## src/rtl/dabble_pkg.sv

```systemverilog
// Shared constants for the double-dabble binary-to-BCD converter.
// Holds FSM states, nibble adjust constants and the seven-segment table.
package dabble_pkg;

  localparam int NIBBLE_W   = 4;
  localparam int SEG_W      = 7;
  localparam int ADJ_THRESH = 5;
  localparam int ADJ_ADD    = 3;

  typedef enum logic [1:0] {
    IDLE  = 2'd0,
    LOAD  = 2'd1,
    SHIFT = 2'd2,
    DONE  = 2'd3
  } state_t;

  // Active-low a..g, a in bit 6; non-decimal codes blank.
  localparam logic [SEG_W-1:0] SEG_TABLE [16] = '{
    7'b0000001, 7'b1001111, 7'b0010010, 7'b0000110,
    7'b1001100, 7'b0100100, 7'b0100000, 7'b0001111,
    7'b0000000, 7'b0000100, 7'b1111111, 7'b1111111,
    7'b1111111, 7'b1111111, 7'b1111111, 7'b1111111
  };

endpackage

```

## src/rtl/dabble_adjust_nibble.sv

```systemverilog
// One BCD digit pre-shift correction: add 3 when the digit is 5 or more.
// The sum stays 4 bits wide; no carry leaves the nibble.
module dabble_adjust_nibble
  import dabble_pkg::*;
(
  input  logic [NIBBLE_W-1:0] nib,
  output logic [NIBBLE_W-1:0] adj
);

  assign adj = (nib >= NIBBLE_W'(ADJ_THRESH))
             ? nib + NIBBLE_W'(ADJ_ADD)
             : nib;

endmodule

```

## src/rtl/bcd_dabble_converter.sv

```systemverilog
// Serial double-dabble binary-to-BCD converter driving the upstream load line.
// Optional registered seven-segment output enabled by BCD_SEVEN_SEG_EN.
module bcd_dabble_converter
  import dabble_pkg::*;
#(
  parameter int WIDTH  = 8,
  parameter int DIGITS = 3
) (
  input  logic                  clk,
  input  logic                  clear,
  input  logic                  start,
  input  logic                  serial_in,
  output logic                  load,
  output logic                  busy,
  output logic                  done,
`ifdef BCD_SEVEN_SEG_EN
  output logic [SEG_W*DIGITS-1:0] seg_out,
`endif
  output logic [4*DIGITS-1:0]   bcd_out
);

  localparam int CNT_W = $clog2(WIDTH) + 1;
  localparam int BCD_W = NIBBLE_W * DIGITS;

  state_t           state;
  state_t           state_nxt;
  logic [CNT_W-1:0] count;
  logic [CNT_W-1:0] count_nxt;
  logic [BCD_W-1:0] bcd_q;
  logic [BCD_W-1:0] bcd_nxt;
  logic [BCD_W-1:0] bcd_adj;

  for (genvar g = 0; g < DIGITS; g++) begin : g_adj
    dabble_adjust_nibble u_adj (
      .nib (bcd_q[g*NIBBLE_W +: NIBBLE_W]),
      .adj (bcd_adj[g*NIBBLE_W +: NIBBLE_W])
    );
  end

  always_ff @(posedge clk or posedge clear) begin
    if (clear) begin
      state <= IDLE;
      count <= '0;
      bcd_q <= '0;
    end else begin
      state <= state_nxt;
      count <= count_nxt;
      bcd_q <= bcd_nxt;
    end
  end

  always_comb begin
    state_nxt = state;
    count_nxt = count;
    bcd_nxt   = bcd_q;
    load      = 1'b0;
    busy      = 1'b0;
    done      = 1'b0;
    unique case (state)
      IDLE: begin
        if (start) state_nxt = LOAD;
      end
      LOAD: begin
        load      = 1'b1;
        busy      = 1'b1;
        bcd_nxt   = '0;
        count_nxt = '0;
        state_nxt = SHIFT;
      end
      SHIFT: begin
        busy      = 1'b1;
        bcd_nxt   = (bcd_adj << 1) | BCD_W'(serial_in);
        count_nxt = count + 1'b1;
        if (count == CNT_W'(WIDTH - 1))
          state_nxt = DONE;
      end
      DONE: begin
        done = 1'b1;
        // Held start chains straight into the next load.
        state_nxt = start ? LOAD : IDLE;
      end
      default: state_nxt = IDLE;
    endcase
  end

  assign bcd_out = bcd_q;

`ifdef BCD_SEVEN_SEG_EN
  logic [SEG_W*DIGITS-1:0] seg_q;
  logic [SEG_W*DIGITS-1:0] seg_nxt;

  always_comb begin
    seg_nxt = '1;
    for (int i = 0; i < DIGITS; i++)
      seg_nxt[i*SEG_W +: SEG_W] =
        SEG_TABLE[bcd_nxt[i*NIBBLE_W +: NIBBLE_W]];
  end

  always_ff @(posedge clk or posedge clear) begin
    if (clear)     seg_q <= '1;
    else if (busy) seg_q <= seg_nxt;
  end

  assign seg_out = seg_q;
`endif

endmodule
```

## config.mk

```make
export PLATFORM = ihp-sg13g2
export DESIGN_NAME = bcd_dabble_converter
export DESIGN_NICKNAME = d
export VERILOG_FILES = /design/src/rtl/dabble_pkg.sv /design/src/rtl/dabble_adjust_nibble.sv /design/src/rtl/bcd_dabble_converter.sv
export SDC_FILE = /design/constraint.sdc
export NUM_CORES = 1
export LEC_CHECK = 0
export BUFFER_PORTS_ARGS = -buffer_cell sg13g2_buf_2
export CELL_PAD_IN_SITES_DETAIL_PLACEMENT = 1
export CELL_PAD_IN_SITES_GLOBAL_PLACEMENT = 1
export CORE_MARGIN = 20
export CORE_UTILIZATION = 40
export DETAILED_ROUTE_END_ITERATION = 10
export PLACE_DENSITY_LB_ADDON = 0.05
export SETUP_SLACK_MARGIN = 0.4
export SLEW_MARGIN = 20
export SYNTH_ARGS = -nofsm -noshare
export SYNTH_HDL_FRONTEND = slang
export SYNTH_SLANG_ARGS = --single-unit
```

## constraint.sdc

```tcl
create_clock -name clk -period 0.8 [get_ports clk]
set_input_delay 0.04 -clock clk [delete_from_list [all_inputs] [get_ports clk]]
set_output_delay 0.04 -clock clk [all_outputs]
set_load 0.01 [all_outputs]
```

# After elaboration in Yosys (flattened, before gate mapping)
# Index checks and enable logic that the tools add are counted.
# totals
word_cells	33
output_inout_bits	15
reg_bits	18
inputBits	4
# classes
n_addsub	4
n_mux	12
bitwise_logic	1
n_lt_le_gt_ge	3
reduce_logical	4
eq_ne	6
# op_table
operator	n
12-bit case mux with 2 select lines	1
4-bit by 3-bit greater-or-equal comparator with 1-bit output, second input constant	3
12-bit by 1-bit bitwise OR with 12-bit output	1
4-bit by 2-bit adder with 4-bit output, second input constant	2
4-bit two-way mux	2
2-bit case mux with 4 select lines	1
4-bit case mux with 2 select lines	1
4-bit by 1-bit adder with 4-bit output, second input constant	1
2-bit equality test, second input constant	2
4-bit by 3-bit equality test with 1-bit output, second input constant	1
1-bit two-way mux	4
2-bit two-way mux	2
2-bit != test, second input constant	2
3-bit by 2-bit adder with 3-bit output, second input constant	1
3-bit two-way mux	1
2-bit by 1-bit equality test with 1-bit output, second input constant	1
2-bit logical NOT	1
2-bit AND reduction	1
2-bit nonzero test	1
2-bit OR reduction	1

# Logic depth before layout (Yosys ltp)
# Gate-level depths: netlist (run 1).
# logic_depth
ltp_word	4
depth_mapped	5
mapped_depth_nobuf	4

# Hierarchy
# Synthesis (run 1) repeated with hierarchy kept, for this count alone.
# hier_totals
hier_cells	138
area_unflattened_um2	2204.3
# modules_own_cells
mod	cells_per_inst	instances	area_per_inst_um2	seq_area_each_um2
bcd_dabble_converter	99	1	1774.4	881.8
dabble_adjust_nibble	13	3	143.3	0.0

# Worst setup path before layout (run 1)
# No wires, ideal clock.
# synth_path
path_type	flip-flop to flip-flop
from	register state[1]
to	register bcd_q[5], in the netlist bcd_out[5]
arrival_time_ns	0.619
setup_ns	0.127
required_ns	0.673
setup_slack_ns	0.053
path_stages_with_launch	5
path_buffers	1
period_less_slack_ns	0.747
path_cell_list	dfrbpq_1 buf_16 and2_1 a221oi_1 a22oi_1
# synth_between
elab_chain_len	2
elab_cells_between_ends	4
classes_between	2 x eq/ne; 1 x mux; 1 x reduce/logical
# synth_lines
item	line	text
start: declaration	bcd_dabble_converter.sv:25	state_t state;
start signal: assignment	bcd_dabble_converter.sv:46	state <= state_nxt;
2-bit equality test or 2-bit by 1-bit equality test with 1-bit output (tied branches)	bcd_dabble_converter.sv:59	unique case (state)
12-bit case mux with 2 select lines or 2-bit nonzero test (tied branches)	--	
end signal: assignment	bcd_dabble_converter.sv:48	bcd_q <= bcd_nxt;
end: declaration	bcd_dabble_converter.sv:29	logic [BCD_W-1:0] bcd_q;
# Parallel ways exist; a longest one is shown, timed or not.
# A chain may end at the register's enable or synchronous reset.

# Final worst setup path (run 1)
# layout_path
from	register state[1]
to	register bcd_q[4], in the netlist bcd_out[4]
# Same word-level chain as after synthesis.

==> results of run 1 <==
==> worst max-delay path, cell delays in order, from the launching register on <==
cell and delay [ns]:
dfrbpq_2 0.24, buf_8 0.10, buf_16 0.07, buf_1 0.08
o21ai_1 0.10, a21oi_1 0.06, a21o_1 0.12
==> what timing repair did <==
action                     in CTS  in global routing
setup buffers                  28                 19
setup endpoints to repair      33                 33
hold endpoints to repair        1                  1
resized for setup              58                 15
pin swaps                      16                  9
==> cell usage in the layout (no fill, tap or decap), drive strengths merged <==
cell type,count
a221oi,4
dfrbpq,18
nor2b,3
nand2,11
nor3,5
buf,88
inv,10
or2,2
a21oi,10
nor2,12
and2,4
mux2,1
xor2,1
or3,1
a22oi,8
o21ai,21
a21o,1
nand3,9
==> state kept, by name (all words and copies together) (netlist names) <==
signal and count:
bcd_out 12, count 4, state 2
==> path summary, 6_finish.rpt <==
kind / end / slack, ns / startpoint / cells past startpoint
hold / removal: state[0]$_DFFE_PP0P_ / 0.01 / start / 3
setup / recovery: bcd_out[4]$_DFFE_PP0P_ / -0.09 / state[1]$_DFFE_PP0P_ / 6
hold reg to reg: count[0]$_DFFE_PP0P_ / 0.35 / count[0]$_DFFE_PP0P_ / 1
min in group asynchronous: count[0]$_DFFE_PP0P_ / 0.04 / clear / 2
max in group asynchronous: bcd_out[8]$_DFFE_PP0P_ / 0.54 / clear / 3
setup reg to reg: bcd_out[4]$_DFFE_PP0P_ / -0.09 / state[1]$_DFFE_PP0P_ / 6
==> per-stage QoR <==
| step | setup slack, ns | util [%] | setup TNS [ns] |
|---|---|---|---|
| 2_1_floorplan | 0.0952 | - | 0 |
| 3_3_place_gp | 0.0383 | 49.3 | 0 |
| 3_5_place_dp | 0.0147 | 49.3 | 0 |
| 4_1_cts | -0.0206 | 66.6 | -0.0403 |
| 5_1_grt | -0.128 | 72.8 | -1.36 |
| 6_report | -0.0866 | 72.8 | -0.421 |
==> final cells by class <==
cell class / count / area [sq um]
clock buffers: 6 / 52.6
clock inverters: 2 / 10.9
fillers: 274 / 1210
inverters: 8 / 58.1
multi-input cells: 93 / 956
flip-flops and latches: 18 / 911
repair buffers: 82 / 1240
==> where the power goes <==
part	total [mW]	internal, mW	switching [mW]
Clock	0.371	0.146	0.225
Sequential	2.29	1.85	0.438
Combinational	3.93	2.31	1.62
==> cells in the mapped netlist, drive strengths merged <==
cell type,number
o21ai,21
dfrbpq,18
nor2,12
nand2,11
a21oi,10
nand3,9
a22oi,8
inv,8
buf,6
nor3,5
a221oi,4
and2,4
nor2b,3
or2,2
a21o,1
mux2,1
or3,1
xor2,1
==> cell families after synthesis <==
| group | Yosys count |
|---|---|
| AO/OA/AOI/OAI | 44 |
| XOR/XNOR | 1 |
| buffers and inverters | 14 |
| flip-flops | 18 |
| multiplexers | 1 |
| AND/OR/NAND/NOR | 47 |
==> per-layer routing <==
layer	part of all wire, %	GRT usage [%]
Metal2	54	17.6
Metal3	40	9.64
Metal4	6.2	0.355
Metal5	0.047	0
==> key figures, run 1 <==
Worst setup path
  • Crit path DAT: between 0.9 and 1 ns
  • Worst setup SP type: register
  • Max FO, Critical Path: 5
  • Worst Path Required: 0.89 ns
  • Crit end category: register
  • Critical setup path kind: reg -> reg

CTS
  • Clock Latency Late Sink: 0.21 ns
  • Reg clk slew, reported paths: around 0.060 ns
  • Htree depth: 2
  • CTS tree: done
  • CTS Buffer Depth: 2
  • CTS sink cnt: 18
  • Clock root buffer: buf_2
  • Clock buffer count from CTS: 5

Synthesis
  • Post-synthesis xor/xnor area fraction: less than 1%
  • Main combinational cell family by area after synthesis: compound AO/OA/AOI/OAI gates
  • Post-synthesis sequential area ratio: a little under half
  • Largest cells by area after synthesis: dfrbpq_1 46%, o21ai_1 9.8%, a21oi_1 4.7%
  • Mux contribution to synthesized area: less than 1%
  • Area leader, netlist: dfrbpq_1
  • Mapped Nets: 129
  • Post-synth top area share: a little under half
  • Simple-Gate Fraction of Synth Area: 20.9%
  • Synth unique cells: 26
  • Post-synthesis compound-gate area fraction: 22.6%
  • Cell area after synthesis: 1940 sq um
  • Cells after Synth: about 130
  • Synth Register Bits: 18
  • Synthesis Warnings: 1
  • Syn Area/Cell: approximately 16 sq um

Cells and area
  • Post-route design area: ~3200 sq um
  • Ant diodes: 0
  • Share of layout cells above drive strength 1: a little under half
  • Non-Filler Instances: approximately 210
  • Final net count: 212
  • Syn-to-layout area delta: 66.9%

Power
  • P_leak: roughly 87 nW
  • Pwr/cell area: a little over 2000 nW/um^2
  • Peak supply drop: 9.78 mV
  • Tot Pwr: roughly 6.6 mW

Floorplan
  • Ports: 19
  • Die Wd: about 110 um
  • Tapcell Cnt: 0
  • Row count: 17
  • Core area: roughly 4400 sq um
  • Die Ht: ~110 um
  • Die ar.: about 12,000 sq um
  • Initial core utilization: around 44%

Timing
  • RSZ-0062 raised after global routing: yes
  • F_max: between 1000 and 1500 MHz
  • Final worst-path cycle share: 111%
  • Final setup vio count: 14
  • Worst Hold Margin: roughly 0.013 ns
  • Final worst slack: -0.0866 ns
  • Rel. slew slack: between 90 and 100%
  • Actual slew at the worst max-slew pin: 0.187 ns
  • Slew Limit Fails: 0
  • Layout Skew: about 0.018 ns
  • Fin. Hold Viols: 0
  • Clock period minus worst slack: ~0.89 ns
  • Max-fanout violation count: 0

Place
  • Placed cells: 154
  • Area post-placement: approximately 2200 sq um
  • Port bufs: 18
  • Hpwl dp: roughly 3.0 mm
  • Routability cong.: 0.473

Drt
  • Post-DRT Antenna Nets: 0
  • DRT iter0 DRCs: 81
  • WL Metal2: between 3 and 4 mm
  • Post-DR wirelength/cell: about 31 um
  • Detailed Routing Iterations Pass 1: 4
  • DRC: 0
  • Routed wl Metal3: 2.55 mm
  • Routed Metal4 length: ~400 um
  • Vias/cell: 6.41
  • DRT Wirelength: 6.42 mm
  • Via Count: between 1,000 and 1,500

Global route
  • Initial antenna violation count: 0
  • Vias in the first global route: between 1,000 and 1,500
  • First-pass GRT wire length: around 8.7 mm
  • GRT overflow: 0
  • GRT Resource Usage Total: 6.63%
  • Largest net degree at the start of global routing: 9

Run status
  • Violated checks: setup timing
  • Status: complete, but fails checks

Run
  • Maxcap violations: 0

Worst hold path
  • Hold WC Path Type: in -> reg
Note: power is estimated with default switching activity, not from simulation.
==> run 2: changes to the inputs <==
- RECOVER_POWER: not set -> 25
==> run 2 against run 1 <==
  * The flow still finishes with violations (setup timing)
  * Sequential cell count did not move
  * Core utilization fell by 0.12 points
  * Global-route usage did not move
  * Critical endpoint unchanged
==> key figures, run 2 (same netlist as run 1, synthesis figures left out) <==
Cells and area
  • Share of layout cells above drive strength 1: around 45%
  • Ant diodes: 0
  • Sequential Area: 911 sq um
  • Final net count: between 200 and 250
  • Max FFs per register: 12
  • Multi-input logic area: approximately 960 sq um
  • Syn-to-layout area delta: 66.6%
  • Fill cell count: between 200 and 300
  • Util after Layout: between 70% and 80%
  • Commonest non-fill, non-tap cells in the layout: 34 x buf_1, 33 x buf_8, 21 x o21ai_1, 18 x buf_2, 16 x dfrbpq_2
  • Commonest non-fill, non-tap cell in the layout: buf_1

Power
  • P_leak: a little under 90 nW
  • Peak supply drop: ~10 mV
  • Pwr/cell area: 2040 nW/um^2
  • Tot Pwr: 6.59 mW

Worst setup path
  • Critical setup path kind: reg -> reg
  • FF-to-FF setup slack: -0.09 ns
  • Worst setup SP type: register
  • Max FO, Critical Path: 5
  • FF-to-FF path depth: 6
  • Worst reg2reg path startpoint: state[1]$_DFFE_PP0P_
  • Worst Path Required: slightly below 0.9 ns
  • Worst setup endpoint: bcd_out[4]$_DFFE_PP0P_
  • Crit end category: register
  • Worst Setup SP: state[1]$_DFFE_PP0P_
  • Worst r2r dst: bcd_out[4]$_DFFE_PP0P_
  • Crit path DAT: 0.97 ns

Drt
  • Post-DRT Antenna Nets: 0
  • Via Count: 1,349
  • Routed Metal4 length: 407 um
  • Routed wl Metal3: 2.59 mm
  • DRT Wirelength: about 6.4 mm
  • Vias/cell: approximately 6.5
  • DRT iter0 DRCs: 74
  • Post-DR wirelength/cell: between 30 and 40 um
  • Detailed Routing Iterations Pass 1: 4
  • WL Metal2: ~3.4 mm
  • DRC: 0

Place
  • Port bufs: 18
  • Hpwl dp: between 2 and 3 mm
  • Routability cong.: 0.473
  • DP Worst Slack: 0.0147 ns

Timing
  • Rel. slew slack: between 80% and 90%
  • Max-fanout violation count: 0
  • Actual slew at the worst max-slew pin: around 0.26 ns
  • Layout Skew: between 0.015 and 0.02 ns
  • RSZ-0062 raised after global routing: yes
  • Worst Hold Margin: 0.0168 ns
  • Clock period minus worst slack: 0.885 ns
  • Final setup vio count: 13
  • Fin. Hold Viols: 0
  • F_max: around 1100 MHz
  • Final worst slack: -0.0852 ns
  • Fin Setup TNS: -0.407 ns
  • Final worst-path cycle share: 111%
  • Slew Limit Fails: 0

Global route
  • GRT overflow: 0
  • GRT Resource Usage Total: between 6 and 7%
  • Largest net degree at the start of global routing: 9
  • Vias in the first global route: approximately 1,300
  • First-pass GRT wire length: a little under 9 mm
  • Initial antenna violation count: 0

CTS
  • Clock buffer count from CTS: 5
  • Clock Latency Late Sink: 0.21 ns
  • CTS Buffer Depth: 2
  • Htree depth: 2
  • Reg clk slew, reported paths: 0.06 ns
  • Clock root buffer: buf_2
  • CTS sink cnt: 18
  • CTS tree: done

Floorplan
  • Die Wd: roughly 110 um
  • Die ar.: 12,000 sq um
  • Tapcell Cnt: 0
  • Die Ht: approximately 110 um
  • Core area: 4440 sq um
  • Initial core utilization: approximately 44%
  • Ports: 19
  • Row count: 17

Worst hold path
  • Hold WC Path Type: in -> reg

Run status
  • Violated checks: setup timing
  • Status: complete, but fails checks

Run
  • Maxcap violations: 0
==> run 2: changes by cell type in the layout (fill, tap and decap cells not counted) <==
cell   change
buf_1      +2
inv_2      -1
inv_1      +1
buf_2      -2
==> run 2: timing repair <==
item                                    CTS  global route
pin swaps                                16             9
endpoints found under the setup margin   33            33
hold endpoints to repair                  1             1
resized for setup                        58            15
setup buffers                            28            19
cloned                                    0             0
==> run 2: worst max-delay path: stages, from the launching register on <==
cell and delay (ns):
dfrbpq_2 0.24, buf_8 0.10, buf_16 0.07, buf_1 0.08, o21ai_1 0.10, a21oi_1 0.06, a21o_1 0.12
==> run 2: worst min path at each step <==
stage | start | end | slack [ns] | cells after the start
CTS | start | state[0]$_DFFE_PP0P_ | -0.005 | 3
detailed placement | start | state[0]$_DFFE_PP0P_ | 0.22 | 3
finish | start | state[0]$_DFFE_PP0P_ | 0.02 | 3
global placement | start | state[0]$_DFFE_PP0P_ | 0.21 | 3
floorplan | start | state[0]$_DFFE_PP0P_ | 0.14 | 2
global route | start | state[0]$_DFFE_PP0P_ | 0.01 | 3
==> run 2: area by class of cell <==
type | instances | area share, %
Sequential cell | 18 | 28.2
Clock inverter | 2 | 0.337
Timing Repair Buffer | 82 | 38.4
Multi-Input combinational cell | 93 | 29.6
Inverter | 8 | 1.74
Clock buffer | 6 | 1.63
==> run 2: per-layer routing <==
layer,share of wire (%),global-route usage [%],vias to the layer above
Metal5,0,0,-
Metal4,6.3,0.355,0
Metal3,40,9.64,47
Metal2,53,17.6,679
Metal1,-,-,623
==> run 2: stage by stage <==
stage                     cells  area, sq um
after floorplan             125         2020
after global placement      154         2190
after detailed placement    154         2190
after CTS                   190         2960
after global routing        209         3230
final                       209         3230
==> run 2: report_power, final <==
part | internal [mW] | switching [mW]
logic | 2.31 | 1.62
registers | 1.85 | 0.443
clock network | 0.146 | 0.221
total | 4.31 | 2.28
==> run 3: changes to the inputs <==
- CORE_ASPECT_RATIO: not set -> 0.8
- RECOVER_POWER: 25 -> 100
==> run 3 against run 2 <==
  * The run still ends with setup timing unresolved
  * Non-clock buffer count down 10
  * Clock skew down 0.013 ns
  * First-iteration DRC count down 20%
  * Sequential power down 2%
  * Critical path depth down 2
  * Largest power group unchanged
==> key figures, run 3 (same netlist as run 1, synthesis figures left out) <==
CTS
  • Clock Latency Late Sink: 0.19 ns
  • CTS Buffer Depth: 2
  • CTS tree: done
  • CTS sink cnt: 18
  • Htree depth: 2
  • Reg clk slew, reported paths: around 0.040 ns
  • Clock buffer count from CTS: 5
  • Clock root buffer: buf_4

Drt
  • DRT iter0 DRCs: 59
  • Vias/cell: between 6 and 7
  • Detailed Routing Iterations Pass 1: 4
  • DRC: 0
  • DRT Wirelength: 5.69 mm
  • Via Count: roughly 1,200
  • Post-DRT Antenna Nets: 0
  • Post-DR wirelength/cell: approximately 29 um

Worst setup path
  • Crit path DAT: 0.93 ns
  • FF-to-FF path depth: 4
  • Critical setup path kind: reg -> reg
  • Worst Path Required: approximately 0.85 ns
  • Worst Setup SP: state[1]$_DFFE_PP0P_
  • FF-to-FF setup slack: -0.07 ns
  • Worst r2r dst: bcd_out[1]$_DFFE_PP0P_
  • Max FO, Critical Path: 5
  • Worst reg2reg path startpoint: state[1]$_DFFE_PP0P_
  • Worst setup SP type: register
  • Crit end category: register

Floorplan
  • Row count: 15
  • Tapcell Cnt: 0
  • Die Ht: about 100 um
  • Die Wd: 118 um
  • Die ar.: ~12,000 sq um
  • Initial core utilization: between 40% and 50%
  • Core area: between 4000 and 5000 sq um
  • Ports: 19

Cells and area
  • Syn-to-layout area delta: 50.1%
  • Max FFs per register: 12
  • Share of layout cells above drive strength 1: 40.4%
  • Fill cell count: between 200 and 300
  • Sequential Area: around 900 sq um
  • Commonest non-fill, non-tap cells in the layout: 27 x buf_1, 23 x buf_2, 22 x buf_8, 21 x o21ai_1, 10 x dfrbpq_1
  • Multi-input logic area: 949 sq um
  • Commonest non-fill, non-tap cell in the layout: buf_1
  • Ant diodes: 0
  • Util after Layout: between 60% and 70%
  • Final net count: 202

Timing
  • Fin. Hold Viols: 0
  • RSZ-0062 raised after global routing: yes
  • Final worst slack: -0.0730 ns
  • Actual slew at the worst max-slew pin: between 0.2 and 0.25 ns
  • Worst Hold Margin: 0.0226 ns
  • Clock period minus worst slack: 0.873 ns
  • Final setup vio count: 7
  • Layout Skew: 0.00482 ns
  • Max-fanout violation count: 0
  • F_max: around 1100 MHz
  • Rel. slew slack: approximately nine tenths
  • Slew Limit Fails: 0
  • Final worst-path cycle share: 109%

Place
  • Routability cong.: 0.484
  • DP Worst Slack: approximately 0.040 ns
  • Port bufs: 18
  • Hpwl dp: 3.03 mm

Global route
  • GRT Resource Usage Total: about 5.7%
  • Initial antenna violation count: 0
  • Largest net degree at the start of global routing: 9
  • First-pass GRT wire length: between 7 and 8 mm
  • GRT overflow: 0
  • Vias in the first global route: 1,231

Power
  • Net switching power: 2.09 mW
  • Reg power frac: a little under two fifths
  • Peak supply drop: approximately 32 mV
  • Comb power frac: between 50% and 60%
  • Pint: 3.84 mW
  • Tot Pwr: just under 6 mW
  • Clock network power share: approximately 7.8%
  • Sw frac: between 30% and 40%
  • P_leak: 95.8 nW
  • Pwr/cell area: approximately 2000 nW/um^2

Worst hold path
  • Hold_sp: start
  • Hold path cells: 3
  • Worst Hold Path EP: state[0]$_DFFE_PP0P_
  • Hold WC Path Type: in -> reg

Run status
  • Violated checks: setup timing
  • Status: complete, but fails checks

Run
  • Maxcap violations: 0
-- run 3: changes by cell type in the layout (fill, tap and decap cells not counted), moves of 2 or more --
cell and change:
buf_1 -7, buf_2 +5, buf_4 +4, buf_8 -11, dfrbpq_1 +8, dfrbpq_2 -8, buf_16 -2
-- run 3: how the worst max path moves through the flow --
stage                             endpoint  cells after the start
CTS                 bcd_out[1]$_DFFE_PP0P_                      4
finish              bcd_out[1]$_DFFE_PP0P_                      4
global placement    bcd_out[4]$_DFFE_PP0P_                      4
global route        bcd_out[1]$_DFFE_PP0P_                      4
detailed placement  bcd_out[4]$_DFFE_PP0P_                      4
floorplan           bcd_out[4]$_DFFE_PP0P_                      4
-- run 3: what timing repair did --
| item | CTS | global route |
|---|---|---|
| resized for setup | 34 | 21 |
| pin swaps | 13 | 12 |
| endpoints found under the setup margin | 33 | 33 |
| setup buffers | 27 | 10 |
| hold buffers | 0 | 0 |
-- run 3: power groups by stage --
stage	Sequential, mW	Combinational (mW)	Clock, mW
finish	2.26	3.21	0.460
global route	2.30	3.46	0.520
CTS	2.23	2.63	0.468
detailed placement	2.27	1.77	0
global placement	2.25	1.74	0
floorplan	2.23	1.30	0
-- run 3: layer usage --
metal	global-route usage, %	vias up	routed length [um]	part of all wire [%]
Metal2	14.0	601	3110	55
Metal1	-	607	-	-
Metal5	0	-	0	0
Metal4	0	0	129	2.3
Metal3	9.41	24	2450	43
-- run 3: final cells by class --
class | instances | share of cell area (%)
Multi-Input combinational cell | 93 | 32.6
Timing Repair Buffer | 72 | 31.8
Sequential cell | 18 | 30.8
Clock buffer | 5 | 2.50
Inverter | 8 | 1.93
Clock inverter | 2 | 0.374
-- run 3: stage by stage --
stage	std cells	area (sq um)	setup TNS, ns
final	198	2910	-0.169
after global routing	198	2910	-0.735
after global placement	154	2200	0
after CTS	188	2710	0
after floorplan	125	2020	0
after detailed placement	154	2200	0
-- run 3: critical path, stage by stage, from the launching register on --
cell and delay (ns):
dfrbpq_2 0.24, buf_8 0.10, and2_1 0.09, a221oi_1 0.18, a22oi_1 0.13
